File: config.mk
export PLATFORM = ihp-sg13g2
export DESIGN_NAME = rx_rate_monitor_flat
export DESIGN_NICKNAME = d
export VERILOG_FILES = /design/src/rtl/rx_rate_monitor_if.sv /design/src/rtl/rx_rate_monitor.sv /design/src/flat_wrapper.sv
export SDC_FILE = /design/constraint.sdc
export NUM_CORES = 1
export LEC_CHECK = 0
export ABC_CLOCK_PERIOD_IN_PS = 3200
export BUFFER_PORTS_ARGS = -buffer_cell sg13g2_buf_2
export CAP_MARGIN = 20
export CORE_UTILIZATION = 60
export CTS_BUF_LIST = sg13g2_buf_4 sg13g2_buf_8
export DETAILED_ROUTE_END_ITERATION = 12
export PLACE_DENSITY = 0.93
export SYNTH_ARGS = -nofsm -noshare
export SYNTH_HDL_FRONTEND = slang
export SYNTH_SLANG_ARGS = --single-unit
File: constraint.sdc
create_clock -name i_clk -period 3.2 [get_ports i_clk]
set_clock_uncertainty 0.2 [all_clocks]
set_input_delay 0.16 -clock i_clk [delete_from_list [all_inputs] [get_ports i_clk]]
set_output_delay 0.16 -clock i_clk [all_outputs]
set_load 0.05 [all_outputs]
File: src/rtl/rx_rate_monitor_if.sv
// Ethernet stream interface shared by the NAP-facing blocks.
// A beat transfers on every cycle where valid and ready are both high;
// the source holds its beat stable until that happens, and eop marks the
// final beat of a packet.
interface t_ETH_STREAM;
    logic valid;
    logic ready;
    logic eop;

    modport source  (output valid, output eop, input  ready);
    modport sink    (input  valid, input  eop, output ready);
    modport monitor (input  valid, input  ready, input eop);
endinterface

File: src/rtl/rx_rate_monitor.sv
// rx_rate_monitor: passive observer of the RX Ethernet stream. Counts
// transferred beats and packets over back-to-back windows of WINDOW_CYCLES
// cycles. At the end of each window it reports the totals and flags windows
// that fall outside [MIN_BEATS, MAX_BEATS]. The first window is aligned to
// the first transfer after monitoring is enabled, so leading idle time is
// not measured.
module rx_rate_monitor #(
    parameter int WINDOW_CYCLES = 1300,
    parameter int MIN_BEATS     = 900,
    parameter int MAX_BEATS     = 1000,
    parameter int CNT_W         = 16
) (
    input  logic             i_clk,
    input  logic             i_reset_n,
    input  logic             i_start,
    input  logic             i_clear,
    t_ETH_STREAM.monitor     if_eth_mon,
    output logic [CNT_W-1:0] o_beat_count,
    output logic [CNT_W-1:0] o_pkt_count,
    output logic             o_window_done,
    output logic             o_rate_ok,
    output logic             o_under_rate,
    output logic             o_over_rate,
    output logic [1:0]       o_state
);

    // Configuration sanity: thresholds must be ordered and fit the window,
    // and the window length must fit the counter width.
    if (WINDOW_CYCLES < 2 || MIN_BEATS > MAX_BEATS || MAX_BEATS > WINDOW_CYCLES ||
        longint'(WINDOW_CYCLES) >= (longint'(1) << CNT_W)) begin : g_cfg_err
        $error("rx_rate_monitor: illegal configuration WINDOW_CYCLES=%0d MIN_BEATS=%0d MAX_BEATS=%0d CNT_W=%0d",
               WINDOW_CYCLES, MIN_BEATS, MAX_BEATS, CNT_W);
    end

    typedef enum logic [1:0] {
        ST_IDLE    = 2'd0,
        ST_ARM     = 2'd1,
        ST_MEASURE = 2'd2
    } state_t;

    localparam logic [CNT_W-1:0] CNT_MAX  = '1;
    localparam logic [CNT_W-1:0] LAST_CNT = CNT_W'(WINDOW_CYCLES - 1);
    localparam logic [CNT_W-1:0] MIN_B    = CNT_W'(MIN_BEATS);
    localparam logic [CNT_W-1:0] MAX_B    = CNT_W'(MAX_BEATS);

    state_t           state;
    logic [CNT_W-1:0] win_cnt;
    logic [CNT_W-1:0] beat_cnt;
    logic [CNT_W-1:0] pkt_cnt;

    logic             xfer;
    logic             xfer_eop;
    logic [CNT_W-1:0] beat_nxt;
    logic [CNT_W-1:0] pkt_nxt;
    logic             last_cycle;
    logic             under_hit;
    logic             over_hit;

    // A beat is accepted only when valid and ready coincide; the monitor
    // never drives either signal.
    assign xfer     = if_eth_mon.valid & if_eth_mon.ready;
    assign xfer_eop = xfer & if_eth_mon.eop;

    // Running totals including this cycle's transfer, saturating at all-ones.
    assign beat_nxt = (beat_cnt == CNT_MAX) ? beat_cnt : beat_cnt + CNT_W'(xfer);
    assign pkt_nxt  = (pkt_cnt  == CNT_MAX) ? pkt_cnt  : pkt_cnt  + CNT_W'(xfer_eop);

    // The final window cycle's transfer belongs to the ending window, so the
    // thresholds are applied to the totals that include it.
    assign last_cycle = (win_cnt == LAST_CNT);
    assign under_hit  = (beat_nxt < MIN_B);
    assign over_hit   = (beat_nxt > MAX_B);

    assign o_state = state;

    // Window FSM, counters and registered report outputs.
    always_ff @(posedge i_clk) begin
        if (!i_reset_n) begin
            state         <= ST_IDLE;
            win_cnt       <= '0;
            beat_cnt      <= '0;
            pkt_cnt       <= '0;
            o_beat_count  <= '0;
            o_pkt_count   <= '0;
            o_window_done <= 1'b0;
            o_rate_ok     <= 1'b0;
            o_under_rate  <= 1'b0;
            o_over_rate   <= 1'b0;
        end else begin
            o_window_done <= 1'b0;

            // Clear first so that a violating window end on the same cycle
            // re-asserts the flag below.
            if (i_clear) begin
                o_under_rate <= 1'b0;
                o_over_rate  <= 1'b0;
            end

            case (state)
                ST_IDLE: begin
                    if (i_start) begin
                        state <= ST_ARM;
                    end
                end

                ST_ARM: begin
                    if (!i_start) begin
                        state <= ST_IDLE;
                    end else if (xfer) begin
                        state    <= ST_MEASURE;
                        win_cnt  <= CNT_W'(1);
                        beat_cnt <= CNT_W'(1);
                        pkt_cnt  <= CNT_W'(if_eth_mon.eop);
                    end
                end

                ST_MEASURE: begin
                    if (last_cycle) begin
                        // Report and start the next window with no gap.
                        o_beat_count  <= beat_nxt;
                        o_pkt_count   <= pkt_nxt;
                        o_window_done <= 1'b1;
                        o_rate_ok     <= !under_hit && !over_hit;
                        if (under_hit) begin
                            o_under_rate <= 1'b1;
                        end
                        if (over_hit) begin
                            o_over_rate <= 1'b1;
                        end
                        win_cnt  <= '0;
                        beat_cnt <= '0;
                        pkt_cnt  <= '0;
                        if (!i_start) begin
                            state <= ST_IDLE;
                        end
                    end else if (!i_start) begin
                        // Partial window is discarded; outputs keep last report.
                        state    <= ST_IDLE;
                        win_cnt  <= '0;
                        beat_cnt <= '0;
                        pkt_cnt  <= '0;
                    end else begin
                        win_cnt  <= win_cnt + CNT_W'(1);
                        beat_cnt <= beat_nxt;
                        pkt_cnt  <= pkt_nxt;
                    end
                end

                default: begin
                    state <= ST_IDLE;
                end
            endcase
        end
    end

endmodule

File: src/flat_wrapper.sv
// flat-port wrapper written by rule: the top's interface ports become plain ports
module rx_rate_monitor_flat 
#(
    parameter int WINDOW_CYCLES = 1300,
    parameter int MIN_BEATS     = 900,
    parameter int MAX_BEATS     = 1000,
    parameter int CNT_W         = 16
)
  (i_clk, i_reset_n, i_start, i_clear, o_beat_count, o_pkt_count, o_window_done, o_rate_ok, o_under_rate, o_over_rate, o_state, if_eth_mon_valid, if_eth_mon_ready, if_eth_mon_eop);
  t_ETH_STREAM if_eth_mon_i ();
  input  logic i_clk;
  input  logic i_reset_n;
  input  logic i_start;
  input  logic i_clear;
  output logic [CNT_W-1:0] o_beat_count;
  output logic [CNT_W-1:0] o_pkt_count;
  output logic o_window_done;
  output logic o_rate_ok;
  output logic o_under_rate;
  output logic o_over_rate;
  output logic [1:0] o_state;
  input wire logic [$bits(if_eth_mon_i.valid)-1:0] if_eth_mon_valid;
  input wire logic [$bits(if_eth_mon_i.ready)-1:0] if_eth_mon_ready;
  input wire logic [$bits(if_eth_mon_i.eop)-1:0] if_eth_mon_eop;
  assign if_eth_mon_i.valid = if_eth_mon_valid;
  assign if_eth_mon_i.ready = if_eth_mon_ready;
  assign if_eth_mon_i.eop = if_eth_mon_eop;
  rx_rate_monitor #(.WINDOW_CYCLES(WINDOW_CYCLES), .MIN_BEATS(MIN_BEATS), .MAX_BEATS(MAX_BEATS), .CNT_W(CNT_W)) u_core (.i_clk(i_clk), .i_reset_n(i_reset_n), .i_start(i_start), .i_clear(i_clear), .if_eth_mon(if_eth_mon_i), .o_beat_count(o_beat_count), .o_pkt_count(o_pkt_count), .o_window_done(o_window_done), .o_rate_ok(o_rate_ok), .o_under_rate(o_under_rate), .o_over_rate(o_over_rate), .o_state(o_state));
endmodule
==> results of run 1 <==
## report_power, final
group / internal [mW] / switching, mW / total (mW)
clock: 0.387 / 0.285 / 0.673
sequential: 1.45 / 0.00104 / 1.46
combinational: 0.0148 / 0.0424 / 0.0573
total: 1.86 / 0.329 / 2.19
## placed cells by master, fill, tap and decap left out, types with 2 or more instances in the layout
| master | count |
|---|---|
| a21o_1 | 14 |
| a21oi_1 | 38 |
| a21oi_2 | 2 |
| a221oi_1 | 2 |
| a22oi_1 | 23 |
| and2_1 | 9 |
| and3_1 | 6 |
| and4_1 | 2 |
| buf_1 | 38 |
| buf_2 | 44 |
| buf_8 | 16 |
| dfrbpq_1 | 86 |
| dlygate4sd3_1 | 6 |
| inv_1 | 20 |
| nand2_1 | 47 |
| nand2_2 | 2 |
| nand2b_1 | 7 |
| nand3_1 | 21 |
| nand3b_1 | 5 |
| nand4_1 | 13 |
| nor2_1 | 63 |
| nor2b_1 | 10 |
| nor3_1 | 37 |
| nor3_2 | 3 |
| nor4_1 | 8 |
| nor4_2 | 3 |
| o21ai_1 | 71 |
| or2_1 | 8 |
| or3_1 | 3 |
| or4_1 | 3 |
| tiehi | 86 |
| xnor2_1 | 16 |
| xor2_1 | 9 |
## worst min-delay path, stage by stage
cell and delay (ns):
buf_2 0.10, nand3_1 0.10, o21ai_1 0.08, a22oi_1 0.10
nor2_1 0.05
## sequential cells by signal, indices dropped and copies added, names as in the netlist
register and cells:
u_core.o_window_done 1, u_core.o_pkt_count 16, u_core.beat_cnt 16, u_core.o_over_rate 1, u_core.pkt_cnt 16, u_core.o_state 2
u_core.o_beat_count 16, u_core.o_under_rate 1, u_core.o_rate_ok 1, u_core.win_cnt 16
## cell families after synthesis
| logic type | synth area share |
|---|---|
| flip-flops | 0.4611 |
| XOR/XNOR | 0.03972 |
| multiplexers | 0.001986 |
| other | 0.0007944 |
| AO/OA/AOI/OAI | 0.1614 |
| buffers and inverters | 0.08599 |
| AND/OR/NAND/NOR | 0.2490 |
## metal layers
metal	GRT usage	vias to the layer above	part of all wire
Metal5	0	-	0.0012
Metal4	0.01002	8	0.10
Metal3	0.1306	364	0.38
Metal2	0.2719	2168	0.51
Metal1	-	2289	-
## worst paths after layout
path,depth (start not counted),end
setup / recovery,7,u_core.o_pkt_count[11]
hold / removal,5,u_core.beat_cnt[1]
setup reg to reg,7,u_core.o_pkt_count[11]
hold reg to reg,2,u_core.o_rate_ok
## per-stage QoR
step                setup slack [ns]  std cells
floorplan                      1.539        672
global placement               1.320        693
detailed placement             1.208        693
CTS                            1.148        726
global route                  0.9751        726
finish                         1.142        726
## cell type report
type / count / area [µm²] / area share
Clock buffer: 17 / 391.9 / 0.03822
Clock inverter: 10 / 54.43 / 0.005309
Inverter: 11 / 65.32 / 0.006371
Multi-Input combinational cell: 428 / 4131 / 0.4029
Sequential cell: 86 / 4213 / 0.4109
Tie cell: 86 / 624.2 / 0.06087
Timing Repair Buffer: 88 / 772.9 / 0.07538
==> metrics.txt, run 1 <==
commonest cells in the netlist 86 x dfrbpq_1, 71 x o21ai_1, 63 x nor2_1; final cell utilization of the core 0.6898; status finished with violations; die area 25090 µm²; DR iter-0 viols 594; VDD IR-drop max 3.309 mV; reg-to-reg startpoint u_core.win_cnt[4]; RSZ-0062 raised after global routing no; Critical Path Source Type flop; Die Width roughly 160 µm; Top Ports 45; final net count 725; Final period util 0.6432; first-pass GRT wire length 29.07 mm; Clk pin slew, worst setup/hold paths 0.04 ns; number of hold buffers added after cts 6; Worst EP required ~3.2 ns; relative slew slack 0.8231; Fillers slightly below 700; WL Metal2 9.243 mm; drt drc 0; Overall Power approximately 2.2 mW; violated checks max-fanout violations; port buffer count 44; setup_tns 0 ns; Clock Sinks 86; DR pass1 iterations 4; Top cell by count, worst path buf_1; R2R Setup Slk roughly 1.1 ns; #FFs+latches synth 86; CTS max path bufs 2; design area 10250 µm²; Die Span Y ~160 µm; CTS tree done; max-slew violations 0; pin count of the biggest net entering global routing 17; layout cell share with drive strength beyond 1 0.1019; CTS resizes 0; Critical Path, Cell by Cell nand3_1 > or3_1 > nor3_2 > buf_1 > buf_1 > o21ai_1 > a21oi_1; Metal3 routed WL around 6.9 mm; crit-path leading delay family simple AND/OR/NAND/NOR gates; Initial Util 0.6147; initial antenna violation count 0; Total Routing Usage GR 0.09841; Metal4 routed WL 1.860 mm; HPWL after DPL between 10 and 15 mm; root buffer cell buf_4; CP peak stage delay about 0.28 ns; min-delay src if_eth_mon_ready; ranking of synthesized cells by area dfrbpq_1 46%, o21ai_1 7.0%, nor2_1 5.0%; GP Congestion 0.4621; Worst Setup SP u_core.win_cnt[4]; slew of the pin with the lowest slew margin 0.4435 ns; max cap viols 0; largest area contributor in the netlist dfrbpq_1; most numerous cell in the Yosys netlist dfrbpq_1; Via density 6.652; CP Buf/Inv Count 2; FMAX 485.8 MHz; worst min-delay path class in -> reg; remaining global-route overflow 0; Cells after Synth roughly 590; Syn Area/Cell between 15 and 20 µm²; Critical-path top delay cell nor3_2; synthesized area 9137 µm²; Via Count 4829; DRT Wirelength 18.06 mm; LEAKAGE 343.3 nW; Row Count 32; core area between 10000 and 15000 µm²; Final Hold Vio Count 0; number of global-route vias before repair 4522; wire per inst 24.87 µm; max-fanout violation count 1; CTS H-tree lvls 4; Worst Setup End Kind flop; arrival time of the worst setup path 2.06 ns; TritonCTS Buffers 17; antenna-violating nets left 0; hold slack 0.07581 ns; DP Area 9709 µm²; WS Path Type reg -> reg; setup violation total in the final timing report 0; Seq/Total Area, Yosys 0.4611; Synthesis Warnings 1; CP Max Fanout 8; Worst-Skew Late Latency between 0.3 and 0.4 ns; Post-synth top flop dfrbpq_1; power density cells ~210 nW/µm²; fin crit period 2.058 ns; Synth top area share 0.4611; # Taps 0; area grow syn2layout 12.21%; Synth cell types 38; number of diodes 0; postcts setup bufs 0
No activity file was read; power rests on OpenSTA's default activity.
==> inputs of run 2 (changes only) <==
ABC_CLOCK_PERIOD_IN_PS = 1700   (was 3200)
CORE_UTILIZATION = 55   (was 60)
PLACE_DENSITY = 0.9   (was 0.93)
clock period = 1.7 ns   (was 3.2 ns; I/O delays follow)
==> run 2 against run 1 <==
Against the previous run: total power grew 89%; the flow still finishes with violations (max-fanout violations); largest cell class unchanged; non-clock buffer count grew 43; critical path depth grew 1; die area grew 7.0%; clock power grew 90%; via count grew 3.0%; design area grew 4.3%; highest routed layer unchanged.
==> metrics.txt, run 2 (synthesis results as in run 1) <==
status finished with violations; violated checks max-fanout violations; Total Routing Usage GR 0.09897; Via Count 4975; max-fanout violation count 1; most common cell after layout, fill and taps aside tiehi; CP peak stage delay 0.28 ns; HPWL after DPL 14.40 mm; CTS max path bufs 2; Clock Sinks 86; Worst Setup End Kind flop; arrival time of the worst setup path about 1.7 ns; relative slew slack 0.8681; pin count of the biggest net entering global routing 17; WS Path Type reg -> reg; DR pass1 iterations 5; design area 10690 µm²; area grow syn2layout 17.02%; power density cells 386.8 nW/µm²; core area between 15000 and 20000 µm²; Critical-path top delay cell or4_1; DRT Wirelength roughly 19 mm; Via density 6.469; worst min-delay path class in -> reg; CP Max Fanout 7; LEAKAGE between 300 and 400 nW; first-pass GRT wire length 30.48 mm; fin crit period ~1.6 ns; final cell utilization of the core 0.6688; Post-Place Setup Slack between 0.015 and 0.02 ns; drt drc 0; DR iter-0 viols 440; antenna-violating nets left 0; Top cell by count, worst path o21ai_1; Die Width 163.9 µm; Critical Path, Cell by Cell or4_1 > or3_1 > o21ai_1 > buf_4 > buf_1 > o21ai_1 > nand2_1 > a21oi_1; TritonCTS Buffers 17; Critical Path Source Type flop; max-slew violations 0; Top Ports 45; initial antenna violation count 0; GP Congestion approximately 0.46; setup_tns 0 ns; Clk pin slew, worst setup/hold paths 0.04 ns; RSZ-0062 raised after global routing yes; Die Span Y 163.9 µm; Final period util 0.9702; slew of the pin with the lowest slew margin 0.3306 ns; number of global-route vias before repair 4730; CP Buf/Inv Count 2; Row Count 33; root buffer cell buf_4; DP Area 9950 µm²; Final WS setup 0.05062 ns; crit-path leading delay family simple AND/OR/NAND/NOR gates; Initial Util 0.5716; setup violation total in the final timing report 0; number of diodes 0; max cap viols 0; CTS H-tree lvls 4; Final Hold Vio Count 0; layout cell share with drive strength beyond 1 0.1274; most frequent cells in the layout 86 x tiehi, 85 x dfrbpq_1, 71 x o21ai_1, 62 x nor2_1, 60 x buf_1; remaining global-route overflow 0; VDD IR-drop max 2.585 mV; Worst EP required between 1.5 and 2 ns; die area approximately 27000 µm²; Worst-Skew Late Latency approximately 0.34 ns; final net count 768; FMAX 606.3 MHz; port buffer count between 40 and 50; CTS tree done; # Taps 0; wire per inst around 25 µm
run 2: changes by cell type in the layout (fill, tap and decap cells not counted), moves of 2 or more:
| cell | before | now |
|---|---|---|
| buf_4 | 1 | 7 |
| buf_2 | 44 | 56 |
| dlygate4sd3_1 | 6 | 8 |
| buf_1 | 38 | 60 |
run 2: power breakdown:
part,internal [mW],total [mW],switching (mW)
Sequential,2.74,2.74,0.00245
Combinational,0.0335,0.114,0.0804
Clock,0.728,1.28,0.554
run 2: through the flow:
stage | instances | hold WS (ns) | power (mW)
floorplan | 672 | 0.01296 | 2.847
global placement | 723 | 0.07991 | 2.865
detailed placement | 723 | 0.08530 | 2.867
CTS | 758 | 0.04476 | 4.138
global route | 769 | 0.07183 | 4.242
finish | 769 | 0.06434 | 4.136
run 2: area by class of cell:
cell class / count / area (µm²)
clock buffers: 17 / 391.9
clock inverters: 10 / 54.43
fillers: 768 / 5294
inverters: 11 / 65.32
multi-input cells: 428 / 4157
flip-flops and latches: 86 / 4215
tie cells: 86 / 624.2
repair buffers: 131 / 1185
run 2: timing repair:
| item | CTS | global route |
|---|---|---|
| pin swaps | 0 | 6 |
| endpoints found under the hold margin | 41 | 0 |
| hold buffers | 8 | 0 |
| setup endpoints to repair | 3 | 62 |
| setup buffers | 0 | 11 |
| resized for setup | 2 | 12 |
run 2: worst reg2reg max path, delay by kind of cell, from the launching register on:
family / cells / stage delay [ns]
simple gates: 3 / 0.53
flops: 1 / 0.22
compound gates: 3 / 0.32
buf+inv: 2 / 0.26
run 2: path summary, 6_finish.rpt:
path / start / to / slack [ns] / depth (start not counted)
worst max-delay path: u_core.win_cnt[9] / u_core.pkt_cnt[3] / 0.05 / 8
worst min-delay path: if_eth_mon_eop / u_core.pkt_cnt[3] / 0.06 / 6
worst max register to register: u_core.win_cnt[9] / u_core.pkt_cnt[3] / 0.05 / 8
worst min register to register: u_core.o_over_rate / u_core.o_over_rate / 0.10 / 2
run 2: layer usage:
metal / track usage / routed length, µm
Metal5: 0 / 36
Metal2: 0.2657 / 9731
Metal4: 0.01553 / 2018
Metal3: 0.1316 / 7454
